--- src/rtl/change_dispenser_pkg.sv ---
// Shared definitions for the change dispenser: coin values, coin index
// encoding, FSM state encoding, stock and amount widths.
package change_dispenser_pkg;

  localparam int STOCK_W   = 8;
  localparam int AMT_W     = 9;
  localparam int NUM_COINS = 4;

  // Index of each coin inside the stock array and the one-hot coin vector.
  typedef enum logic [1:0] {
    COIN_NICKEL  = 2'd0,
    COIN_DIME    = 2'd1,
    COIN_QUARTER = 2'd2,
    COIN_DOLLAR  = 2'd3
  } coin_e;

  typedef enum logic [2:0] {
    IDLE   = 3'd0,
    SELECT = 3'd1,
    PULSE  = 3'd2,
    GAP    = 3'd3,
    DONE   = 3'd4
  } state_e;

  typedef logic [NUM_COINS-1:0][STOCK_W-1:0] stockArr_t;

  // Face value in cents of the coin at a given index.
  function automatic logic [AMT_W-1:0] coinValue(input logic [1:0] idx);
    case (idx)
      COIN_NICKEL:  coinValue = 9'd5;
      COIN_DIME:    coinValue = 9'd10;
      COIN_QUARTER: coinValue = 9'd25;
      default:      coinValue = 9'd100;
    endcase
  endfunction

endpackage

--- src/rtl/change_dispenser_if.sv ---
// Bus between the vending controller (master) and the change dispenser
// (slave).
//   changeReq/change     : level request and amount in cents
//   stockLoad/stockIn    : one-cycle stock reload {dollar,quarter,dime,nickel}
//   *Out                 : one-cycle coin eject pulses
//   changeDone/shortfall : completion flag and cents not returned
//   busy/emptyFlags      : status
interface change_dispenser_if;
  import change_dispenser_pkg::*;

  logic             changeReq;
  logic [AMT_W-1:0] change;
  logic             stockLoad;
  logic [31:0]      stockIn;
  logic             dollarOut;
  logic             quarterOut;
  logic             dimeOut;
  logic             nickelOut;
  logic             changeDone;
  logic [AMT_W-1:0] shortfall;
  logic             busy;
  logic [3:0]       emptyFlags;

  modport master (
    output changeReq, change, stockLoad, stockIn,
    input  dollarOut, quarterOut, dimeOut, nickelOut,
           changeDone, shortfall, busy, emptyFlags
  );

  modport slave (
    input  changeReq, change, stockLoad, stockIn,
    output dollarOut, quarterOut, dimeOut, nickelOut,
           changeDone, shortfall, busy, emptyFlags
  );

endinterface

--- src/rtl/change_dispenser_coin_select.sv ---
// Combinational coin chooser: picks the largest coin whose value fits in the
// remaining amount and which is still in stock.
//   remaining : cents still owed
//   stock     : per-coin counts
//   pick      : one-hot coin choice (all zero when nothing fits)
//   pickValue : value of the chosen coin (zero when nothing fits)
module coin_select
  import change_dispenser_pkg::*;
(
  input  logic [AMT_W-1:0]     remaining,
  input  stockArr_t            stock,
  output logic [NUM_COINS-1:0] pick,
  output logic [AMT_W-1:0]     pickValue
);

  logic found;

  // Scan from the dollar down so the first fit is the largest coin.
  always_comb begin
    pick      = '0;
    pickValue = '0;
    found     = 1'b0;
    for (int i = NUM_COINS - 1; i >= 0; i--) begin
      if (!found && (stock[i] != '0) && (coinValue(2'(i)) <= remaining)) begin
        pick[i]   = 1'b1;
        pickValue = coinValue(2'(i));
        found     = 1'b1;
      end
    end
  end

endmodule

--- src/rtl/change_dispenser.sv ---
// Change dispenser: on request, ejects the largest available coins one at a
// time, separated by GAP_CYCLES idle cycles, then reports any amount it could
// not return. All outputs come straight from registers.
//   clk, rst : clock and asynchronous active-high reset
//   bus      : change_dispenser_if slave (request, stock reload, coin
//              pulses, completion handshake, status)
module change_dispenser
  import change_dispenser_pkg::*;
#(
  parameter int DEFAULT_STOCK = 8,
  parameter int GAP_CYCLES    = 1
) (
  input logic               clk,
  input logic               rst,
  change_dispenser_if.slave bus
);

  state_e                 state, stateNext;
  logic [AMT_W-1:0]       remaining, remainingNext;
  stockArr_t              stock, stockNext;
  logic [NUM_COINS-1:0]   coinOut, coinOutNext;
  logic [AMT_W-1:0]       selVal, selValNext;
  logic [2:0]             gapCnt, gapCntNext;
  logic                   doneReg, doneNext;
  logic [AMT_W-1:0]       shortfallReg, shortfallNext;
  logic                   busyReg, busyNext;
  logic [NUM_COINS-1:0]   emptyReg, emptyNext;
  logic [NUM_COINS-1:0]   pick;
  logic [AMT_W-1:0]       pickValue;

  coin_select uSelect (
    .remaining (remaining),
    .stock     (stock),
    .pick      (pick),
    .pickValue (pickValue)
  );

  always_ff @(posedge clk or posedge rst) begin
    if (rst) begin
      state        <= IDLE;
      remaining    <= '0;
      stock        <= {NUM_COINS{STOCK_W'(DEFAULT_STOCK)}};
      coinOut      <= '0;
      selVal       <= '0;
      gapCnt       <= '0;
      doneReg      <= 1'b0;
      shortfallReg <= '0;
      busyReg      <= 1'b0;
      emptyReg     <= (DEFAULT_STOCK == 0) ? '1 : '0;
    end else begin
      state        <= stateNext;
      remaining    <= remainingNext;
      stock        <= stockNext;
      coinOut      <= coinOutNext;
      selVal       <= selValNext;
      gapCnt       <= gapCntNext;
      doneReg      <= doneNext;
      shortfallReg <= shortfallNext;
      busyReg      <= busyNext;
      emptyReg     <= emptyNext;
    end
  end

  always_comb begin
    stateNext     = state;
    remainingNext = remaining;
    stockNext     = stock;
    coinOutNext   = '0;
    selValNext    = selVal;
    gapCntNext    = gapCnt;
    doneNext      = doneReg;
    shortfallNext = shortfallReg;
    case (state)
      IDLE: begin
        // A reload takes priority; a request held alongside it is taken
        // on the following cycle.
        if (bus.stockLoad) begin
          stockNext = bus.stockIn;
        end else if (bus.changeReq) begin
          remainingNext = bus.change;
          stateNext     = SELECT;
        end
      end
      SELECT: begin
        if (pick != '0) begin
          coinOutNext = pick;
          selValNext  = pickValue;
          stateNext   = PULSE;
        end else begin
          doneNext      = 1'b1;
          shortfallNext = remaining;
          stateNext     = DONE;
        end
      end
      PULSE: begin
        // coin_select only chose this coin if it fit and was in stock,
        // so neither subtraction can wrap.
        remainingNext = remaining - selVal;
        for (int i = 0; i < NUM_COINS; i++) begin
          if (coinOut[i]) stockNext[i] = stock[i] - 8'd1;
        end
        gapCntNext = 3'(GAP_CYCLES - 1);
        stateNext  = GAP;
      end
      GAP: begin
        if (gapCnt == '0) stateNext = SELECT;
        else              gapCntNext = gapCnt - 3'd1;
      end
      DONE: begin
        if (!bus.changeReq) begin
          doneNext      = 1'b0;
          shortfallNext = '0;
          stateNext     = IDLE;
        end
      end
      default: stateNext = IDLE;
    endcase
    busyNext = (stateNext != IDLE);
    for (int i = 0; i < NUM_COINS; i++) begin
      emptyNext[i] = (stockNext[i] == '0);
    end
  end

  assign bus.dollarOut  = coinOut[COIN_DOLLAR];
  assign bus.quarterOut = coinOut[COIN_QUARTER];
  assign bus.dimeOut    = coinOut[COIN_DIME];
  assign bus.nickelOut  = coinOut[COIN_NICKEL];
  assign bus.changeDone = doneReg;
  assign bus.shortfall  = shortfallReg;
  assign bus.busy       = busyReg;
  assign bus.emptyFlags = emptyReg;

endmodule

--- src/flat_wrapper.sv ---
// flat-port wrapper written by rule: the top's interface ports become plain ports
module change_dispenser_flat import change_dispenser_pkg::*;
#(
  parameter int DEFAULT_STOCK = 8,
  parameter int GAP_CYCLES    = 1
)
  (clk, rst, bus_changeReq, bus_change, bus_stockLoad, bus_stockIn, bus_dollarOut, bus_quarterOut, bus_dimeOut, bus_nickelOut, bus_changeDone, bus_shortfall, bus_busy, bus_emptyFlags);
  change_dispenser_if bus_i ();
  input logic clk;
  input logic rst;
  input wire logic [$bits(bus_i.changeReq)-1:0] bus_changeReq;
  input wire logic [$bits(bus_i.change)-1:0] bus_change;
  input wire logic [$bits(bus_i.stockLoad)-1:0] bus_stockLoad;
  input wire logic [$bits(bus_i.stockIn)-1:0] bus_stockIn;
  output wire logic [$bits(bus_i.dollarOut)-1:0] bus_dollarOut;
  output wire logic [$bits(bus_i.quarterOut)-1:0] bus_quarterOut;
  output wire logic [$bits(bus_i.dimeOut)-1:0] bus_dimeOut;
  output wire logic [$bits(bus_i.nickelOut)-1:0] bus_nickelOut;
  output wire logic [$bits(bus_i.changeDone)-1:0] bus_changeDone;
  output wire logic [$bits(bus_i.shortfall)-1:0] bus_shortfall;
  output wire logic [$bits(bus_i.busy)-1:0] bus_busy;
  output wire logic [$bits(bus_i.emptyFlags)-1:0] bus_emptyFlags;
  assign bus_i.changeReq = bus_changeReq;
  assign bus_i.change = bus_change;
  assign bus_i.stockLoad = bus_stockLoad;
  assign bus_i.stockIn = bus_stockIn;
  assign bus_dollarOut = bus_i.dollarOut;
  assign bus_quarterOut = bus_i.quarterOut;
  assign bus_dimeOut = bus_i.dimeOut;
  assign bus_nickelOut = bus_i.nickelOut;
  assign bus_changeDone = bus_i.changeDone;
  assign bus_shortfall = bus_i.shortfall;
  assign bus_busy = bus_i.busy;
  assign bus_emptyFlags = bus_i.emptyFlags;
  change_dispenser #(.DEFAULT_STOCK(DEFAULT_STOCK), .GAP_CYCLES(GAP_CYCLES)) u_core (.clk(clk), .rst(rst), .bus(bus_i));
endmodule
--- config.mk ---
export PLATFORM = ihp-sg13g2
export DESIGN_NAME = change_dispenser_flat
export DESIGN_NICKNAME = d
export VERILOG_FILES = /design/src/rtl/change_dispenser_pkg.sv /design/src/rtl/change_dispenser_if.sv /design/src/rtl/change_dispenser_coin_select.sv /design/src/rtl/change_dispenser.sv /design/src/flat_wrapper.sv
export SDC_FILE = /design/constraint.sdc
export NUM_CORES = 1
export LEC_CHECK = 0
export BUFFER_PORTS_ARGS = -buffer_cell sg13g2_buf_2
export CAP_MARGIN = 20
export CORE_UTILIZATION = 50
export DETAILED_ROUTE_END_ITERATION = 8
export GPL_TIMING_DRIVEN = 1
export HOLD_SLACK_MARGIN = 0.08
export PLACE_DENSITY = 0.72
export SKIP_CTS_REPAIR_TIMING = 1
export SLEW_MARGIN = 20
export SYNTH_ARGS = -nofsm -noshare
export SYNTH_HDL_FRONTEND = slang
export SYNTH_HIERARCHICAL = 1
export SYNTH_SLANG_ARGS = --single-unit
--- constraint.sdc ---
create_clock -name clk -period 1.9 [get_ports clk]
set_input_delay 0.285 -clock clk [delete_from_list [all_inputs] [get_ports clk]]
set_output_delay 0.285 -clock clk [all_outputs]
set_load 0.05 [all_outputs]
======== Word-level counts from Yosys, hierarchy flattened ========
Cells that the tools add are included.
operators by class
  add/subtract/negate cells ............... 6
  magnitude comparators ................... 4
  eq/ne operators ......................... 9
  multiplexer cells ....................... 35
  reduce and logical (&&, ||, !) cells .... 29
operators with widths
  kind                                                           count
  one-hot mux 32 bit (2 select lines)                            1
  two-way mux 9 bit                                              7
  one-hot mux 9 bit (2 select lines)                             2
  logical NOT 8 bit                                              4
  two-way mux 32 bit                                             1
  two-way mux 8 bit                                              4
  nonzero test 8 bit                                             4
  subtractor 8 x 1 -> 8 bit, second input constant               4
  two-way mux 3 bit                                              6
  one-hot mux 3 bit (5 select lines)                             1
  != test 2 bit, second input constant                           5
  less-or-equal comparator 3 x 9 -> 1 bit, first input constant  1
  less-or-equal comparator 4 x 9 -> 1 bit, first input constant  1
  less-or-equal comparator 5 x 9 -> 1 bit, first input constant  1
  less-or-equal comparator 7 x 9 -> 1 bit, first input constant  1
  subtractor 9 bit                                               1
  two-way mux 1 bit                                              8
  two-way mux 4 bit                                              2
  logical AND 1 bit                                              7
  two-way mux 7 bit                                              1
  equality test 3 x 2 -> 1 bit, second input constant            2
  logical NOT 3 bit                                              2
  one-hot mux 3 bit (2 select lines)                             1
  AND reduction 3 bit                                            2
  other kinds (9)                                                14
word-level totals
  register bits ........................... 75
  bits of input ports ..................... 45
  output and inout bits ................... 19
  word-level logic and storage cells ...... 96

======== Logic depth before layout (Yosys ltp) ========
Gate-level depths: netlist of run 1.
  word-level depth ........................ 19
  gate-level depth with buffers ........... 13
  mapped depth without buffers ............ 12

======== Modules after synthesis ========
Netlist of run 1, hierarchy kept.
by module, submodules not included
  module            instances  cells each  area an instance (sq um)  sequential area each (sq um)
  change_dispenser  1          474         7505.6                    3674.2
  coin_select       1          45          402.8                     0.0

======== Worst setup path after synthesis of run 1 ========
Ideal clock, no wire load.
  path kind ............................... register to register
  start point ............................. register u_core.remaining[3]
  end point ............................... register u_core.shortfallReg[0] (netlist: u_core/bus.shortfall[0])
  library setup time ...................... 0.119 ns
  arrival ................................. 1.466 ns
  required time ........................... 1.781 ns
  path slack .............................. 0.315 ns
  cell stages (with the launch flop) ...... 13
  path buffers ............................ 2
  period minus slack after synthesis ...... 1.585 ns
  path through ............................ dfrbpq_1 -> or3_1 -> nand3_1 -> a22oi_1 -> buf_1 -> nor3_1 -> or4_1 -> or3_1 -> o21ai_1 -> nand2_1 -> buf_1 -> a22oi_1 -> inv_1
on the way
  elaborated cells between the ends (all ways) .. 23
  those cells by class .................... order compare: 4; eq/ne: 1; mux: 6; reduce/logical: 12
RTL lines
  element                                      line                                source
  from (decl)                                  change_dispenser.sv:19              logic [AMT_W-1:0] remaining, remainingNext;
  from (signal assigned)                       change_dispenser.sv:52              remaining <= remainingNext;
  less-or-equal comparator 7 x 9 -> 1 bit (*)  change_dispenser_coin_select.sv:24  if (!found && (stock[i] != '0) && (coinValue(2'(i)) <= remaining)) begin
  logical AND 1 bit (*)                        change_dispenser_coin_select.sv:24
  two-way mux 1 bit (*)                        change_dispenser_coin_select.sv:24
  net u_core.pick[3]                           change_dispenser.sv:28              logic [NUM_COINS-1:0] pick;
  logical NOT 1 bit                            change_dispenser_coin_select.sv:24
  logical AND 1 bit (2 in series)              change_dispenser_coin_select.sv:24
  two-way mux 1 bit (*)                        change_dispenser_coin_select.sv:24
  logical NOT 1 bit (*)                        change_dispenser_coin_select.sv:24
  logical AND 1 bit (*) (2 in series)          change_dispenser_coin_select.sv:24
  two-way mux 1 bit (*)                        change_dispenser_coin_select.sv:24
  net u_core.pick[1]                           change_dispenser.sv:28
  nonzero test 4 bit (*)                       change_dispenser.sv:85              if (pick != '0) begin
  != test 2 bit (no source line) (*)           -
  AND reduction 3 bit (no source line) (*)     -
  to (signal assigned)                         change_dispenser.sv:58              shortfallReg <= shortfallNext;
  to (decl)                                    change_dispenser.sv:25              logic [AMT_W-1:0] shortfallReg, shortfallNext;
The timed path passes the listed nets; every way through them passes the cells marked *.
A chain may end at the register's enable or synchronous reset.

======== Final worst setup path of run 1 ========
  start point ............................. register u_core.remaining[5]
  end point ............................... register u_core.shortfallReg[3] (netlist: u_core/bus.shortfall[3])
on the way
  elaborated cells between the ends (all ways) .. 23
  those cells by class .................... order compare: 4; eq/ne: 1; mux: 6; reduce/logical: 12
RTL lines
  element                                   line
  less-or-equal comparator 7 x 9 -> 1 bit   change_dispenser_coin_select.sv:24
  logical AND 1 bit                         change_dispenser_coin_select.sv:24
  two-way mux 1 bit                         change_dispenser_coin_select.sv:24
  logical NOT 1 bit                         change_dispenser_coin_select.sv:24
  logical AND 1 bit                         change_dispenser_coin_select.sv:24
  logical AND 1 bit (*)                     change_dispenser_coin_select.sv:24
  two-way mux 1 bit (*)                     change_dispenser_coin_select.sv:24
  net u_core.pick[2]                        change_dispenser.sv:28
  nonzero test 4 bit (*)                    change_dispenser.sv:85
  != test 2 bit (no source line) (*)        -
  AND reduction 3 bit (no source line) (*)  -
Marks and branches as above.

==> results of run 1 <==
-- cell type report --
type	count	area [um^2]	area share
sequential	75	3674	0.4081
multi-input combinational	362	3649	0.4053
timing repair buffer	122	1005	0.1116
clock buffer	17	391.9	0.04353
inverter	44	241.3	0.02680
clock inverter	5	27.22	0.003023
tie	2	14.52	0.001612
-- through the flow --
stage            util  instance area (um^2)
2_1_floorplan       -                  7916
3_3_place_gp   0.5602                  8490
3_5_place_dp   0.5602                  8490
4_1_cts        0.5879                  8909
5_1_grt        0.5941                  9003
6_report       0.5941                  9003
-- how the worst max path moves through the flow --
stage | startpoint | endpoint | slack (ns) | cells after the start
floorplan | rst | u_core/bus.busy$_DFF_PP0_ | 0.10 | 1
global placement | u_core/remaining[5]$_DFFE_PP0P_ | u_core/bus.changeDone$_DFFE_PP0P_ | 0.19 | 12
detailed placement | u_core/stock[22]$_DFF_PP0_ | u_core/bus.shortfall[3]$_DFFE_PP0P_ | 0.13 | 11
CTS | u_core/stock[22]$_DFF_PP0_ | u_core/bus.shortfall[3]$_DFFE_PP0P_ | 0.11 | 11
global route | u_core/remaining[5]$_DFFE_PP0P_ | u_core/bus.shortfall[4]$_DFFE_PP0P_ | 0.02 | 13
finish | u_core/remaining[5]$_DFFE_PP0P_ | u_core/bus.shortfall[3]$_DFFE_PP0P_ | 0.14 | 13
-- power breakdown --
part / internal (W) / switching [W]
Combinational: 0.000995 / 0.00153
Sequential: 0.00299 / 0.000369
Clock: 0.000642 / 0.000421
-- layer usage --
layer / part of all wire / wire, um
Metal5: 0 / 0
Metal4: 0.031 / 496
Metal3: 0.44 / 7073
Metal2: 0.53 / 8625
-- layout by cell type (no fill, tap or decap), types with 5 or more instances in the layout --
master and instances:
a21oi_1 25, a221oi_1 14, a22oi_1 16, and2_1 11, buf_1 56, buf_2 66, buf_8 16, dfrbpq_1 75
inv_1 48, mux2_1 9, nand2_1 44, nand2b_1 22, nand3_1 28, nand3b_1 10, nand4_1 7, nor2_1 27
nor2b_1 8, nor3_1 15, nor4_1 19, o21ai_1 60, or3_1 9, or4_1 5
-- state kept, by name, indices dropped and copies added, names as in the netlist --
name and cells:
u_core/state 3, u_core/bus.shortfall 9, u_core/stock 32, u_core/bus.changeDone 1, u_core/coinOut 4, u_core/selVal 9, u_core/gapCnt 3, u_core/remaining 9
u_core/bus.emptyFlags 4, u_core/bus.busy 1
-- synthesized netlist by cell type (all sizes together) (7+ instances only) --
cell	number	area, um^2
a22oi	16	173.6
or3	9	114.3
a21oi	27	255.8
nor3	17	161.5
nand3b	10	127.0
nand3	28	254.0
nand4	7	76.20
and2	11	99.79
nand2b	22	199.6
nand2	46	337.5
buf	37	362.9
mux2	10	183.3
o21ai	60	544.3
nor2	27	196.0
nor2b	12	119.8
inv	44	241.3
a221oi	14	203.2
dfrbpq	75	3674
nor4	23	283.0
-- critical path: stages (launching register included) --
cell and delay, ns:
dfrbpq_1 0.24, nor4_2 0.15, buf_1 0.13, buf_1 0.08, o21ai_1 0.08, nand2_2 0.08
nor2_1 0.07, or4_1 0.25, or3_1 0.16, o21ai_1 0.05, nand2_1 0.08, buf_1 0.13
a22oi_1 0.11, inv_1 0.04
-- kinds of logic after synthesis --
logic type / synth area share
AO/OA/AOI/OAI: 0.1552
XOR/XNOR: 0.007342
buffers and inverters: 0.07640
flip-flops: 0.4646
multiplexers: 0.02317
other: 0.0009177
AND/OR/NAND/NOR: 0.2723
==> flow_summary.yaml, run 1 <==
place:
  portBuffers: 63
  preCtsSetupSlack_ns: 0.1266
  dpl.hpwl_um: 12760
  gp_congestion: 0.4700
  dpl.cell_count: 596
sta:
  report.final.slew_viol_count: 0
  finalCritPeriodShare: 0.9266
  fin_crit_ns: 1.761
  hold_violations: 0
  fmax_mhz: 568.0
  tns_ns: 0
  rsz0062_at_grt: "no"
  skew_ns: 0.003418
  setup_viol: 0
  worst_slack_ns: 0.1394
  worst_pin_slew_ns: 0.3355
  drv_fanout: 1
  timing.hold.ws_ns: 0.1225
  relSlewSlack: 0.8662
synth:
  yosysSeqAreaShare: 0.4646
  syn_avg_cell_area_um2: 15.24
  yosys_warnings: 5
  netlist_area_um2: 7909
  syn_inst: 519
  yosys_register_bits: 75
  synthFlopType: "dfrbpq_1"
  synthDistinctLibCells: 38
critical_path:
  critPathKind: "flop to flop"
  r2r-end: "u_core/bus.shortfall[3]$_DFFE_PP0P_"
  required_ns: 2.12
  r2r_setup_slack_ns: 0.14
  worstSetupStartpointType: "flop"
  endpoint_kind: "flop"
  crit_fanout: 7
  worstPathArrival_ns: 1.98
  r2r_cells: 13
  regToRegStartpoint: "u_core/remaining[5]$_DFFE_PP0P_"
die:
  core_region_area_um2: 15150
  chipHeight_um: 160.8
  rows: 32
  fp.dieW_um: 160.8
  boundaryPins: 64
  n_tap_cell: 0
  dieArea_um2: 25850
  initial_core_util: 0.5219
global_routing:
  grt_use_metal3: 0.1335
  grt-busiest-layer: "Metal2"
  grt_pass1_wl_um: 25840
  use_metal4: 0.001927
  grt_pass1_vias: 4122
  grt.total_usage: 0.08569
  antenna_found_initial: 0
  grt_overflow_total: 0
  grt.metal2_usage: 0.2173
  grt_max_degree: 17
detailed_routing:
  firstDrtPassIters: 4
  drt_iter0_markers: 253
  avgRoutedWirePerCell_um: 25.83
  drt-total-wl_um: 16200
  vias_per_cell: 6.558
  antenna_left: 0
  vias: 4112
  drc_errors: 0
clocking:
  root_buffer: "buf_4"
  tritoncts: "built"
  cts_num_sinks: 75
  numCtsBuffers: 17
  clk_path_buf_depth: 2
  htreeDepth: 4
  path_clk_slew_ns: 0.03
  clock_latency_ns: 0.33
layout:
  syn_to_final_growth_pct: 13.83
  finalNetCount: 669
  layout-drive-gt1-share: 0.1611
  fill_cells: 842
  final_cells: 627
  num_antenna_cells: 0
status:
  violations: "fanout limit"
  outcome: "finished with violations"
pwr:
  finalPower_w: 0.006946
  ir_drop_uv: 17880
  p_per_area_nw_per_um2: 771.6
  leakagePower_nw: 430.8
flow_run:
  cap_violations: 0
worst_hold_path:
  hold_path_class: "input pin to flop"
  min_path_cells: 2
  worstHoldEndpoint: "u_core/stock[27]$_DFF_PP1_"
  min_from: "bus_stockIn[27]"
No activity file was read; power rests on OpenSTA's default activity.
==> run 2, diff against run 1 <==
--- a/config.mk
+++ b/config.mk
@@ -7,11 +7,10 @@
 export LEC_CHECK = 0
 export BUFFER_PORTS_ARGS = -buffer_cell sg13g2_buf_2
 export CAP_MARGIN = 20
-export CORE_UTILIZATION = 50
+export CORE_UTILIZATION = 36
 export DETAILED_ROUTE_END_ITERATION = 8
 export GPL_TIMING_DRIVEN = 1
 export HOLD_SLACK_MARGIN = 0.08
-export PLACE_DENSITY = 0.72
 export SKIP_CTS_REPAIR_TIMING = 1
 export SLEW_MARGIN = 20
 export SYNTH_ARGS = -nofsm -noshare
==> flow_summary.yaml, run 2 (same netlist as run 1, synthesis figures left out) <==
critical_path:
  critPathKind: "flop to flop"
  worstPathArrival_ns: 1.90
  crit_fanout: 8
  endpoint_kind: "flop"
  worstSetupStartpointType: "flop"
  required_ns: 2.08
  r2r_cells: 11
layout:
  syn_to_final_growth_pct: 17.89
  utilization: 0.4391
  largest_register_ffs: 32
  top_register: "u_core/stock"
  final_cell_mix: "dfrbpq_1 (75), buf_2 (65), o21ai_1 (60)"
  finalNetCount: 663
  register_area_um2: 3674
  multi_input_area_um2: 3627
  num_antenna_cells: 0
  mostFrequentLayoutCell: "dfrbpq_1"
  fill_cells: 1301
  layout-drive-gt1-share: 0.1610
pwr:
  pwr-share-comb: 0.327
  ir_drop_uv: 16530
  pwr-share-seq: 0.438
  p_per_area_nw_per_um2: 827.6
  power.internal_w: 0.005263
  switchingPower_w: 0.002453
  leakagePower_nw: 797.8
  clockPowerShare: 0.235
  swShare: 0.3179
sta:
  drv_fanout: 1
  relSlewSlack: 0.8711
  hold_violations: 0
  fin_crit_ns: 1.721
  skew_ns: 0.01220
  timing.hold.ws_ns: 0.1566
  worst_slack_ns: 0.1789
  tns_ns: 0
  fmax_mhz: 581.0
  report.final.slew_viol_count: 0
  rsz0062_at_grt: "no"
  finalCritPeriodShare: 0.9059
  setup_viol: 0
  worst_pin_slew_ns: 0.3233
place:
  dpl.hpwl_um: 13230
  gp_congestion: 0.4774
  portBuffers: 63
  preCtsSetupSlack_ns: 0.1596
die:
  n_tap_cell: 0
  chipHeight_um: 183.2
  dieArea_um2: 33570
  fp.dieW_um: 183.2
  boundaryPins: 64
  initial_core_util: 0.3724
  rows: 38
  core_region_area_um2: 21240
global_routing:
  grt_overflow_total: 0
  grt.total_usage: 0.06749
  grt_pass1_vias: 4022
  antenna_found_initial: 0
  grt_pass1_wl_um: 26140
  grt_max_degree: 17
detailed_routing:
  avgRoutedWirePerCell_um: 27.13
  drt-total-wl_um: 16850
  vias_per_cell: 6.586
  vias: 4090
  metal2_length_um: 8570
  top_layer_used: "Metal5"
  route.metal4.wl_um: 423
  wl_metal3_um: 7808
  firstDrtPassIters: 4
  drc_errors: 0
  drt_iter0_markers: 226
  antenna_left: 0
clocking:
  clk_path_buf_depth: 2
  cts_num_sinks: 75
  numCtsBuffers: 17
  root_buffer: "buf_8"
  path_clk_slew_ns: 0.03
  clock_latency_ns: 0.30
  tritoncts: "built"
  htreeDepth: 4
worst_hold_path:
  hold_path_class: "input pin to flop"
  min_path_cells: 2
status:
  outcome: "finished with violations"
  violations: "fanout limit"
flow_run:
  cap_violations: 0
-- run 2: cell types whose count changed in the layout (fill, tap and decap cells not counted), sizes merged --
cell,change
buf,-6
-- run 2: worst max-delay path, cell delays in order (launching register included) --
cell and delay [ns]:
dfrbpq_1 0.23, nor4_2 0.21, nand2_1 0.09, o21ai_1 0.21, nand2_2 0.10, nor3_1 0.13
or4_1 0.13, buf_1 0.10, nand2_1 0.08, buf_8 0.12, buf_1 0.09, mux2_1 0.12
-- run 2: power by group through the flow --
stage / registers [W] / logic, W / clock network, W
after floorplan: 0.00347 / 0.00175 / 0
after global placement: 0.00338 / 0.00245 / 0
after detailed placement: 0.00339 / 0.00248 / 0
after CTS: 0.00338 / 0.00250 / 0.00183
after global routing: 0.00345 / 0.00278 / 0.00189
final: 0.00338 / 0.00253 / 0.00181
-- run 2: worst paths after layout --
check,startpoint,to,slack [ns]
setup / recovery,u_core/remaining[5]$_DFFE_PP0P_,u_core/selVal[7]$_DFFE_PP0P_,0.18
hold / removal,bus_stockIn[27],u_core/stock[27]$_DFF_PP1_,0.16
setup reg to reg,u_core/remaining[5]$_DFFE_PP0P_,u_core/selVal[7]$_DFFE_PP0P_,0.18
hold reg to reg,u_core/bus.shortfall[3]$_DFFE_PP0P_,u_core/bus.shortfall[3]$_DFFE_PP0P_,0.31
max in group asynchronous,rst,u_core/stock[0]$_DFF_PP0_,1.03
min in group asynchronous,rst,u_core/bus.emptyFlags[2]$_DFF_PP0_,0.34
-- run 2: area by class of cell --
cell class	instances	area share
multi-input combinational	362	0.3890
clock buffer	17	0.08037
timing repair buffer	116	0.1062
tie	2	0.001557
clock inverter	5	0.002919
inverter	44	0.02588
sequential	75	0.3940
-- run 2: routing by layer --
layer | track usage | vias up
Metal2 | 0.1667 | 1899
Metal4 | 0.001069 | 8
Metal1 | - | 2082
Metal3 | 0.1085 | 101
Metal5 | 0 | -
-- run 2: through the flow --
| stage | total power (W) | std cells | instance area, um^2 |
|---|---|---|---|
| after floorplan | 0.005223 | 520 | 7916 |
| after global placement | 0.005829 | 597 | 8528 |
| after global routing | 0.008110 | 621 | 9324 |
| after CTS | 0.007703 | 619 | 9304 |
| after detailed placement | 0.005873 | 597 | 8528 |
| final | 0.007716 | 621 | 9324 |
==> run 3, diff against run 2 <==
--- a/config.mk
+++ b/config.mk
@@ -11,6 +11,7 @@
 export DETAILED_ROUTE_END_ITERATION = 8
 export GPL_TIMING_DRIVEN = 1
 export HOLD_SLACK_MARGIN = 0.08
+export REMOVE_ABC_BUFFERS = 1
 export SKIP_CTS_REPAIR_TIMING = 1
 export SLEW_MARGIN = 20
 export SYNTH_ARGS = -nofsm -noshare
==> flow_summary.yaml, run 3 (same netlist as run 1, synthesis figures left out) <==
sta:
  fin_crit_ns: 1.769
  relSlewSlack: 0.8505
  worst_pin_slew_ns: 0.3749
  hold_violations: 0
  report.final.slew_viol_count: 0
  tns_ns: 0
  skew_ns: 0.005723
  setup_viol: 0
  fmax_mhz: 565.4
  finalCritPeriodShare: 0.9308
  drv_fanout: 1
  rsz0062_at_grt: "no"
critical_path:
  endpoint_kind: "flop"
  required_ns: 2.04
  regToRegStartpoint: "u_core/state[1]$_DFF_PP0_"
  worstPathCellList: "nor2b_2, nand2_1, nor2_1, a21oi_1, a221oi_1, nand2_1, nor4_1"
  worstSetupStartpointType: "flop"
  endpoint: "u_core/bus.emptyFlags[3]$_DFF_PP0_"
  r2r-end: "u_core/bus.emptyFlags[3]$_DFF_PP0_"
  cpPeakStageDelay_ns: 0.34
  cpMostUsedCell: "nand2_1"
  setup.worst_path.start: "u_core/state[1]$_DFF_PP0_"
  r2r_cells: 7
  crit_slowest_cell: "nand2_1"
  critPathKind: "flop to flop"
  r2r_setup_slack_ns: 0.13
  crit_fanout: 8
  worstPathArrival_ns: 1.91
clocking:
  cts_num_sinks: 75
  htreeDepth: 4
  clk_path_buf_depth: 2
  tritoncts: "built"
  root_buffer: "buf_8"
  path_clk_slew_ns: 0.03
  numCtsBuffers: 17
  clock_latency_ns: 0.29
pwr:
  ir_drop_uv: 21400
  clockPowerShare: 0.231
  p_per_area_nw_per_um2: 824.5
  pwr-share-comb: 0.332
  swShare: 0.3152
  leakagePower_nw: 792.7
  switchingPower_w: 0.002436
  power.internal_w: 0.005292
  pwr-share-seq: 0.437
detailed_routing:
  drt_iter0_markers: 274
  vias_per_cell: 6.552
  antenna_left: 0
  avgRoutedWirePerCell_um: 27.71
  drc_errors: 0
  vias: 4069
  drt-total-wl_um: 17210
  firstDrtPassIters: 4
global_routing:
  grt_pass1_vias: 4105
  grt_max_degree: 17
  grt_pass1_wl_um: 26780
  grt.total_usage: 0.06934
  antenna_found_initial: 0
  grt_overflow_total: 0
layout:
  multi_input_area_um2: 3638
  final_cell_mix: "dfrbpq_1 (75), buf_2 (68), o21ai_1 (60)"
  mostFrequentLayoutCell: "dfrbpq_1"
  syn_to_final_growth_pct: 18.51
  layout-drive-gt1-share: 0.1707
  largest_register_ffs: 32
  num_antenna_cells: 0
  top_register: "u_core/stock"
  utilization: 0.4414
  finalNetCount: 663
  register_area_um2: 3674
  fill_cells: 1304
die:
  fp.dieW_um: 183.2
  initial_core_util: 0.3724
  n_tap_cell: 0
  chipHeight_um: 183.2
  boundaryPins: 64
  rows: 38
  dieArea_um2: 33570
  core_region_area_um2: 21240
place:
  gp_congestion: 0.4945
  portBuffers: 63
  dpl.hpwl_um: 13600
status:
  outcome: "finished with violations"
  violations: "fanout limit"
worst_hold_path:
  hold_path_class: "input pin to flop"
flow_run:
  cap_violations: 0
[run 3: cell type report]
cell class                 instances  area share
clock buffer                      17     0.07995
clock inverter                     5    0.002904
inverter                          44     0.02575
multi-input combinational        362      0.3881
sequential                        75      0.3920
tie                                2    0.001549
timing repair buffer             116      0.1098
[run 3: metal layers]
layer,global-route usage,up-vias,wire (um)
Metal1,-,2083,-
Metal2,0.1733,1871,9155
Metal3,0.1095,115,7543
Metal4,0.001603,0,510
Metal5,0,-,0
[run 3: worst min-delay path by stage]
stage                                      start                      endpoint  slack (ns)  cells past startpoint
floorplan           u_core/gapCnt[2]$_DFFE_PP0P_  u_core/gapCnt[2]$_DFFE_PP0P_        0.27                      2
global placement    u_core/gapCnt[2]$_DFFE_PP0P_  u_core/gapCnt[2]$_DFFE_PP0P_        0.28                      2
detailed placement  u_core/gapCnt[2]$_DFFE_PP0P_  u_core/gapCnt[2]$_DFFE_PP0P_        0.29                      2
CTS                               bus_stockIn[3]     u_core/stock[3]$_DFF_PP1_        0.15                      2
global route                      bus_stockIn[3]     u_core/stock[3]$_DFF_PP1_        0.15                      2
finish                            bus_stockIn[3]     u_core/stock[3]$_DFF_PP1_        0.16                      2
[run 3: power groups by stage]
stage                     clock (W)  sequential [W]  combinational, W
after global routing        0.00188         0.00344           0.00282
final                       0.00179         0.00337           0.00256
after global placement            0         0.00337           0.00247
after floorplan                   0         0.00353           0.00149
after detailed placement          0         0.00339           0.00252
after CTS                   0.00181         0.00337           0.00253
[run 3: worst max-delay path, delay by kind of cell (launching register included)]
kind | cells | cell delay [ns]
and+or+nand+nor | 5 | 1.04
AOI/OAI and AO/OA | 2 | 0.33
DFF | 1 | 0.26
[run 3: through the flow]
stage	total power, W	hold slack (ns)	cells	worst slack (ns)	cell area, um^2
after detailed placement	0.005904	0.2937	596	0.08753	8557
final	0.007729	0.1649	621	0.1315	9373
after global routing	0.008136	0.1529	621	0.01039	9373
after CTS	0.007715	0.1462	618	0.06891	9333
after floorplan	0.005015	0.2677	483	0.1027	7553
after global placement	0.005833	0.2840	596	0.1946	8557
